$ cat config.mk
export PLATFORM = ihp-sg13g2
export DESIGN_NAME = wb_banked_mem_bridge_flat
export DESIGN_NICKNAME = d
export VERILOG_FILES = /design/src/rtl/wb_banked_mem_bridge_if.sv /design/src/rtl/wb_banked_mem_bridge.sv /design/src/flat_wrapper.sv
export SDC_FILE = /design/constraint.sdc
export NUM_CORES = 1
export LEC_CHECK = 0
export ABC_AREA = 1
export BUFFER_PORTS_ARGS = -buffer_cell sg13g2_buf_2
export CAP_MARGIN = 10
export CORE_MARGIN = 20
export CORE_UTILIZATION = 42
export DETAILED_ROUTE_END_ITERATION = 16
export PLACE_DENSITY = 0.82
export SYNTH_ARGS = -nofsm -noshare
export SYNTH_HDL_FRONTEND = slang
export SYNTH_SLANG_ARGS = --single-unit
$ cat constraint.sdc
create_clock -name wb_clk_i -period 1.7 [get_ports wb_clk_i]
set_input_delay 0 -clock wb_clk_i [delete_from_list [all_inputs] [get_ports wb_clk_i]]
set_output_delay 0 -clock wb_clk_i [all_outputs]
set_load 0.1 [all_outputs]
$ cat src/rtl/wb_banked_mem_bridge_if.sv
// ============================================================================
// Module   : wb_banked_mem_bridge_if
// Brief    : Wishbone classic bus bundle for the banked memory bridge.
// Revision : 1.0
// ============================================================================
`default_nettype none

interface wb_banked_mem_bridge_if;
    logic [31:0] wb_adr_i;
    logic [31:0] wb_dat_i;
    logic [3:0]  wb_sel_i;
    logic        wb_we_i;
    logic        wb_cyc_i;
    logic        wb_stb_i;
    logic        wb_ack_o;
    logic        wb_err_o;
    logic [31:0] wb_dat_o;

    modport master (
        output wb_adr_i, wb_dat_i, wb_sel_i, wb_we_i, wb_cyc_i, wb_stb_i,
        input  wb_ack_o, wb_err_o, wb_dat_o
    );

    modport slave (
        input  wb_adr_i, wb_dat_i, wb_sel_i, wb_we_i, wb_cyc_i, wb_stb_i,
        output wb_ack_o, wb_err_o, wb_dat_o
    );
endinterface

`default_nettype wire

$ cat src/rtl/wb_banked_mem_bridge.sv
// ============================================================================
// Module   : wb_banked_mem_bridge
// Brief    : Wishbone classic slave bridging to NUM_BANKS single-port DFF RAMs.
// Revision : 1.0
// ============================================================================
`default_nettype none

module wb_banked_mem_bridge #(
    parameter int          ADDR_BITS    = 8,
    parameter int          NUM_BANKS    = 2,
    parameter int          READ_LATENCY = 1,
    parameter logic [31:0] BASE_ADDR    = 32'h3000_0000,
    parameter logic [31:0] ADDR_MASK    = 32'hFFFF_F800
) (
    input  wire logic                   wb_clk_i,
    input  wire logic                   wb_rst_i,
    wb_banked_mem_bridge_if.slave       wb,
    output logic [3:0]                  WE,
    output logic [NUM_BANKS-1:0]        EN,
    output logic [31:0]                 Di,
    input  wire logic [32*NUM_BANKS-1:0] Do,
    output logic [ADDR_BITS-1:0]        A
);

    localparam int BANK_BITS = (NUM_BANKS > 1) ? $clog2(NUM_BANKS) : 1;
    localparam logic [1:0] c_CNT_LOAD = 2'(READ_LATENCY - 1);

    typedef enum logic [2:0] {
        S_IDLE   = 3'd0,
        S_ACCESS = 3'd1,
        S_RWAIT  = 3'd2,
        S_RACK   = 3'd3,
        S_ERR    = 3'd4
    } state_t;

    state_t                 r_state;
    state_t                 w_next;
    logic [BANK_BITS-1:0]   r_bank;
    logic [BANK_BITS-1:0]   w_bank;
    logic                   r_we;
    logic [1:0]             r_cnt;
    logic [31:0]            r_dat_o;
    logic [ADDR_BITS-1:0]   w_word;
    logic                   w_valid;
    logic                   w_hit;
    logic                   w_start;
    logic                   w_capture;

    assign w_valid = wb.wb_cyc_i & wb.wb_stb_i;
    assign w_hit   = (wb.wb_adr_i & ADDR_MASK) == BASE_ADDR;
    assign w_word  = wb.wb_adr_i[ADDR_BITS+1:2];

    generate
        if (NUM_BANKS > 1) begin : g_bank_multi
            assign w_bank = wb.wb_adr_i[ADDR_BITS+BANK_BITS+1:ADDR_BITS+2];
        end else begin : g_bank_single
            assign w_bank = '0;
        end
    endgenerate

    always_comb begin
        w_next    = r_state;
        w_start   = 1'b0;
        w_capture = 1'b0;
        case (r_state)
            S_IDLE: begin
                if (w_valid) begin
                    if (w_hit) begin
                        w_next  = S_ACCESS;
                        w_start = 1'b1;
                    end else begin
                        w_next = S_ERR;
                    end
                end
            end
            // Writes finish here even if the master drops cyc
            S_ACCESS: w_next = r_we ? S_IDLE : S_RWAIT;
            S_RWAIT: begin
                if (!wb.wb_cyc_i) begin
                    w_next = S_IDLE;
                end else if (r_cnt == 2'd0) begin
                    w_capture = 1'b1;
                    w_next    = S_RACK;
                end
            end
            S_RACK:  w_next = S_IDLE;
            S_ERR:   w_next = S_IDLE;
            default: w_next = S_IDLE;
        endcase
    end

    always_ff @(posedge wb_clk_i or posedge wb_rst_i) begin
        if (wb_rst_i) begin
            r_state <= S_IDLE;
            r_bank  <= '0;
            r_we    <= 1'b0;
            r_cnt   <= 2'd0;
            r_dat_o <= 32'd0;
            EN      <= '0;
            WE      <= 4'd0;
            A       <= '0;
            Di      <= 32'd0;
        end else begin
            r_state <= w_next;
            // Memory strobes are live only for the single ACCESS cycle
            EN      <= '0;
            WE      <= 4'd0;
            A       <= '0;
            Di      <= 32'd0;
            if (w_start) begin
                r_bank <= w_bank;
                r_we   <= wb.wb_we_i;
                EN     <= NUM_BANKS'(1) << w_bank;
                A      <= w_word;
                Di     <= wb.wb_dat_i;
                WE     <= wb.wb_we_i ? wb.wb_sel_i : 4'd0;
            end
            if (r_state == S_ACCESS) begin
                r_cnt <= c_CNT_LOAD;
            end else if (r_state == S_RWAIT && r_cnt != 2'd0) begin
                r_cnt <= r_cnt - 2'd1;
            end
            if (w_capture) begin
                r_dat_o <= Do[32*int'(r_bank) +: 32];
            end
        end
    end

    // Read ack is qualified by cyc so an abort during RACK produces no ack
    assign wb.wb_ack_o = ((r_state == S_ACCESS) & r_we) |
                         ((r_state == S_RACK) & wb.wb_cyc_i);
    assign wb.wb_err_o = (r_state == S_ERR);
    assign wb.wb_dat_o = r_dat_o;

endmodule

`default_nettype wire

$ cat src/flat_wrapper.sv
// flat-port wrapper written by rule: the top's interface ports become plain ports
module wb_banked_mem_bridge_flat 
#(
    parameter int          ADDR_BITS    = 8,
    parameter int          NUM_BANKS    = 2,
    parameter int          READ_LATENCY = 1,
    parameter logic [31:0] BASE_ADDR    = 32'h3000_0000,
    parameter logic [31:0] ADDR_MASK    = 32'hFFFF_F800
)
  (wb_clk_i, wb_rst_i, WE, EN, Di, Do, A, wb_wb_adr_i, wb_wb_dat_i, wb_wb_sel_i, wb_wb_we_i, wb_wb_cyc_i, wb_wb_stb_i, wb_wb_ack_o, wb_wb_err_o, wb_wb_dat_o);
  wb_banked_mem_bridge_if wb_i ();
  input  wire logic wb_clk_i;
  input  wire logic wb_rst_i;
  output logic [3:0] WE;
  output logic [NUM_BANKS-1:0] EN;
  output logic [31:0] Di;
  input  wire logic [32*NUM_BANKS-1:0] Do;
  output logic [ADDR_BITS-1:0] A;
  input wire logic [$bits(wb_i.wb_adr_i)-1:0] wb_wb_adr_i;
  input wire logic [$bits(wb_i.wb_dat_i)-1:0] wb_wb_dat_i;
  input wire logic [$bits(wb_i.wb_sel_i)-1:0] wb_wb_sel_i;
  input wire logic [$bits(wb_i.wb_we_i)-1:0] wb_wb_we_i;
  input wire logic [$bits(wb_i.wb_cyc_i)-1:0] wb_wb_cyc_i;
  input wire logic [$bits(wb_i.wb_stb_i)-1:0] wb_wb_stb_i;
  output wire logic [$bits(wb_i.wb_ack_o)-1:0] wb_wb_ack_o;
  output wire logic [$bits(wb_i.wb_err_o)-1:0] wb_wb_err_o;
  output wire logic [$bits(wb_i.wb_dat_o)-1:0] wb_wb_dat_o;
  assign wb_i.wb_adr_i = wb_wb_adr_i;
  assign wb_i.wb_dat_i = wb_wb_dat_i;
  assign wb_i.wb_sel_i = wb_wb_sel_i;
  assign wb_i.wb_we_i = wb_wb_we_i;
  assign wb_i.wb_cyc_i = wb_wb_cyc_i;
  assign wb_i.wb_stb_i = wb_wb_stb_i;
  assign wb_wb_ack_o = wb_i.wb_ack_o;
  assign wb_wb_err_o = wb_i.wb_err_o;
  assign wb_wb_dat_o = wb_i.wb_dat_o;
  wb_banked_mem_bridge #(.ADDR_BITS(ADDR_BITS), .NUM_BANKS(NUM_BANKS), .READ_LATENCY(READ_LATENCY), .BASE_ADDR(BASE_ADDR), .ADDR_MASK(ADDR_MASK)) u_core (.wb_clk_i(wb_clk_i), .wb_rst_i(wb_rst_i), .wb(wb_i), .WE(WE), .EN(EN), .Di(Di), .Do(Do), .A(A));
endmodule
Yosys cells after proc, flatten, opt, wreduce, memory -nomap -nowiden
Cells that the tools add are included.
- logic and storage cells: 48
- input bits: 137
- flip-flop bits (word level): 85
- output and inout port bits: 80
- bitwise logic cells: 4
- $add $sub $neg: 1
- reduce and logical (&&, ||, !) cells: 6
- shift-type cells: 2
- equal/unequal tests: 7
- muxes and demuxes: 19
- operators by type and width (operator ; count):
    64-bit by 7-bit indexed part select with 32-bit output ; 1
    32-bit 2-to-1 mux ; 1
    21-bit by 19-bit == test with 1-bit output (second input constant) ; 1
    3-bit 2-to-1 mux ; 4
    3-bit one-hot mux with 3 select lines ; 1
    2-bit 2-to-1 mux ; 4
    4-bit 2-to-1 mux ; 2
    8-bit 2-to-1 mux ; 1
    3-bit by 2-bit == test with 1-bit output (second input constant) ; 2
    1-bit 2-to-1 mux ; 6
    2-bit nonzero test ; 2
    1-bit AND ; 3
    3-bit by 1-bit == test with 1-bit output (second input constant) ; 1
    3-bit == test (second input constant) ; 1
    3-bit zero test ; 1
    3-bit by 2-bit inequality test with 1-bit output (second input constant) ; 1
    2-bit zero test ; 1
    2-bit by 1-bit inequality test with 1-bit output (second input constant) ; 1
    2-bit AND reduction ; 1
    1-bit by 1-bit << shifter with 2-bit output (first input constant) ; 1
    2-bit by 1-bit subtractor with 2-bit output (second input constant) ; 1
    1-bit logical AND ; 1
    1-bit bitwise OR ; 1

Logic depth before layout (Yosys ltp)
- depth in word-level cells: 5
- gate-level depth with buffers: 9
- mapped depth without buffers: 8

Least setup slack after synthesis
OpenSTA, ideal clock, no wires.
- path kind: register -> output
- from: reg u_core.r_state[2]
- to: out wb_wb_err_o
- path buffers: 0
- arrival: 1139 ps
- path slack: 561 ps
- required time: 1700 ps
- cell stages (with the launch flop): 3
- cells stage by stage: dfrbpq_1 inv_1 nor3_1
- word-level cells in the longest chain between the ends: 1
- ends and longest elaborated chain (what ; RTL line ; text):
    start: declaration ; wb_banked_mem_bridge.sv:36 ; state_t r_state;
    start signal: assignment ; wb_banked_mem_bridge.sv:104 ; r_state <= w_next;
    3-bit == test ; wb_banked_mem_bridge.sv:132 ; assign wb.wb_err_o = (r_state == S_ERR);
    end: declaration ; flat_wrapper.sv:26 ; output wire logic [$bits(wb_i.wb_err_o)-1:0] wb_wb_err_o;
Every way passes these cells.

Final worst setup path
- from: in wb_wb_adr_i[29]
- to: reg u_core.WE[2]
- word-level cells in the longest chain between the ends: 5
- ends and longest elaborated chain (what ; RTL line ; text):
    start: declaration ; flat_wrapper.sv:19 ; input wire logic [$bits(wb_i.wb_adr_i)-1:0] wb_wb_adr_i;
    21-bit by 19-bit == test with 1-bit output ; wb_banked_mem_bridge.sv:50 ; assign w_hit = (wb.wb_adr_i & ADDR_MASK) == BASE_ADDR;
    1-bit 2-to-1 mux ; wb_banked_mem_bridge.sv:68 ; if (w_hit) begin
    1-bit 2-to-1 mux ; wb_banked_mem_bridge.sv:67 ; if (w_valid) begin
    1-bit 2-to-1 mux ; wb_banked_mem_bridge.sv:65 ; case (r_state)
    4-bit 2-to-1 mux ; wb_banked_mem_bridge.sv:110 ; if (w_start) begin
    end signal: assignment ; wb_banked_mem_bridge.sv:116 ; WE <= wb.wb_we_i ? wb.wb_sel_i : 4'd0;
    end: declaration ; wb_banked_mem_bridge.sv:18 ; output logic [3:0] WE,
Every way passes these cells.
A chain may end at the register's enable or synchronous reset.

==> qor.csv <==
stage;metric;value;unit
place;dpl_cell_area;0.00859;mm^2
place;place_inst;580;
die;pin_count;217;
die;taps;0;
clock_network;cts_resized;0;
critical_path;cp_common_cell;dlygate4sd3_1;
global_route;grt_pass1_vias;3925;
pwr;sw_frac_of_total;24.9;%
sta;finalCritPeriodShare;95.9;%
die;row_count;32;
global_route;grt_max_degree;17;
sta;setup_viol;0;
die;core;0.0153;mm^2
logic_synthesis;ys_seq_area_share;61.9;%
logic_synthesis;syn_area_per_cell;19.8;um^2
drt;ant_nets;0;
sta;tightest_slew;0.245;ns
sta;drv_fanout;1;
place;gp_congestion;0.632;
drt;drtIter0Drc;228;
clock_network;path_clk_slew;0.04;ns
layout;stdcell_area;0.0110;mm^2
clock_network;cts_max_level;4;
sta;timing.setup.tns;0;ns
clock_network;cts_tree;built;
run_status;violations;fanout limit;
critical_path;cp.arrival;1.85;ns
pwr;switchingPower;1.34;mW
critical_path;cpPeakStageDelay;0.45;ns
sta;period_minus_slack;1.63;ns
pwr;internal_power;4.04;mW
min_path;min_path_type;input port to register;
drt;drcViolationCount;0;
logic_synthesis;synth-seq-cells;85;
sta;fmax;0.613;GHz
critical_path;critical_path_required;1.91;ns
logic_synthesis;ys_warn_count;1;
sta;setup_slack;0.0689;ns
sta;hold_viol;0;
layout;n_fill_cell;626;
layout;fin_cells;731;
logic_synthesis;syn_area;0.00672;mm^2
die;die_w;167;um
drt;drtPass1Iterations;5;
critical_path;path_delay_family;buffers and inverters;
pwr;power_frac_clock;23.2;%
layout;antennaDiodeCount;0;
layout;final_cell_mix;buf_2, dlygate4sd3_1, dfrbpq_1, buf_1, nor2_1;
pwr;peakVddDrop;18600;uV
layout;layout-drive-gt1-share;38.4;%
place;post-place-ws;0.435;ns
critical_path;crit_fanout;5;
global_route;gr-total-overflow;0;
drt;wl;22.2;mm
clock_network;clockRootBuffer;buf_4;
layout;layout_commonest_cell;buf_2;
die;start_util;44.0;%
critical_path;crit_buf_inv;5;
layout;nNetsFinal;859;
clock_network;clk_path_buf_depth;2;
drt;vias;3967;
pwr;seq_power_share;54.9;%
place;port_buffers;214;
pwr;finalPower;5.39;mW
job;cap_violations;0;
critical_path;worstPathCellList;dlygate4sd3_1 -> buf_2 -> nand4_1 -> dlygate4sd3_1 -> nor3_2 -> nand3_1 -> buf_4 -> nor2b_1 -> dlygate4sd3_1;
logic_synthesis;synth_cells;339;
die;die_area;0.0277;mm^2
drt;metal2Wirelength;11.9;mm
sta;finalClockSkew;0.00326;ns
die;die_y;167;um
critical_path;cpMaxStageDelayCell;dlygate4sd3_1;
place;dpl.hpwl;14.4;mm
drt;routedWlPerCell;30.4;um
global_route;grt.total_usage;10.6;%
drt;wl_metal4;1.10;mm
pwr;pwr-share-comb;21.9;%
logic_synthesis;ys_types;19;
drt;wl_metal3;9.25;mm
critical_path;timing.reg2reg.setup_slack;0.24;ns
critical_path;path_class;input port to register;
pwr;leakage;380;nW
global_route;grt_pass1_wl;31.8;mm
layout;syn_to_final_growth;64.3;%
logic_synthesis;syn_nets;476;
critical_path;cp-end-kind;register;
drt;vias_per_cell;5.43;
run_status;outcome;finished with violations;
sta;slew_violations;0;
sta;slew_headroom;90.2;%
layout;utilization;72.3;%
clock_network;numClockSinks;85;
sta;hold_slack;0.0263;ns
clock_network;insertion_delay;0.33;ns
global_route;grt_antenna_before_repair;0;
critical_path;start_kind;input port;
pwr;powerDensity;488;mW/mm^2
clock_network;cts_made_buffers;17;
## final timing paths
path | depth (start not counted) | start | end
worst max-delay path | 9 | wb_wb_adr_i[29] | u_core.WE[2]
worst min-delay path | 5 | wb_wb_adr_i[16] | u_core.r_state[2]
worst max register to register | 5 | u_core.r_bank | u_core.wb.wb_dat_o[17]
worst min register to register | 2 | u_core.wb.wb_dat_o[12] | u_core.wb.wb_dat_o[12]
max in group asynchronous | 5 | wb_rst_i | u_core.WE[0]
min in group asynchronous | 3 | wb_rst_i | u_core.Di[4]
## registers in the layout, summed over array words and instances (netlist names)
| name | cells |
|---|---|
| u_core.Di | 32 |
| u_core.wb.wb_dat_o | 32 |
| u_core.A | 8 |
| u_core.WE | 4 |
| u_core.r_state | 3 |
| u_core.EN | 2 |
| u_core.r_cnt | 2 |
| u_core.r_bank | 1 |
| u_core.r_we | 1 |
## per-layer routing
metal   share of wire, %  vias up  track usage, %
Metal4               4.9        6           0.502
Metal3                42      167            15.5
Metal1                 -     1937               -
Metal5              0.13        -               0
Metal2                53     1857            27.8
## timing repair
item | 4_1_cts | 5_1_grt
hold endpoints to repair | 87 | 0
setup endpoints to repair | 0 | 4
setup buffers | 0 | 1
hold buffers | 122 | 0
## tightest hold or removal path, delay by kind of cell
kind | cells | cell delay (ns)
simple gates | 4 | 0.24
buf+inv | 1 | 0.05
## synthesized netlist by cell type
master | number | area, um^2
nand2_2 | 1 | 10.9
nor3_1 | 2 | 18.1
nor3_2 | 1 | 16.3
a21oi_1 | 33 | 299
nand3_1 | 4 | 36.3
nor2_2 | 7 | 76.2
dfrbpq_1 | 85 | 4160
buf_8 | 7 | 165
nand2_1 | 17 | 123
nor2_1 | 44 | 319
buf_16 | 4 | 181
nor2b_1 | 6 | 54.4
nor2b_2 | 40 | 508
o21ai_1 | 35 | 318
inv_1 | 12 | 65.3
nand2b_1 | 32 | 290
buf_1 | 7 | 50.8
nand4_1 | 1 | 10.9
buf_4 | 1 | 14.5
## cell families after synthesis
family          Yosys count  share of synthesized area (%)
flops                    85                           61.9
simple gates            155                           21.8
buf+inv                  31                           7.10
compound gates           68                           9.18
## cell type report
| class | instances | area, um^2 | share of cell area (%) |
|---|---|---|---|
| Timing Repair Buffer | 383 | 4280 | 38.8 |
| Sequential cell | 85 | 4160 | 37.7 |
| Multi-Input combinational cell | 223 | 2080 | 18.8 |
| Clock buffer | 17 | 392 | 3.55 |
| Inverter | 12 | 65.3 | 0.591 |
| Clock inverter | 11 | 59.9 | 0.542 |
## power groups by stage
stage	Combinational (mW)	Sequential (mW)	Clock [mW]
after CTS	1.16	2.96	1.27
after global routing	1.22	2.97	1.34
final	1.18	2.96	1.25
after detailed placement	0.995	2.98	0
after global placement	0.982	2.97	0
after floorplan	0.209	3.48	0
(Power assumes the default switching activity.)
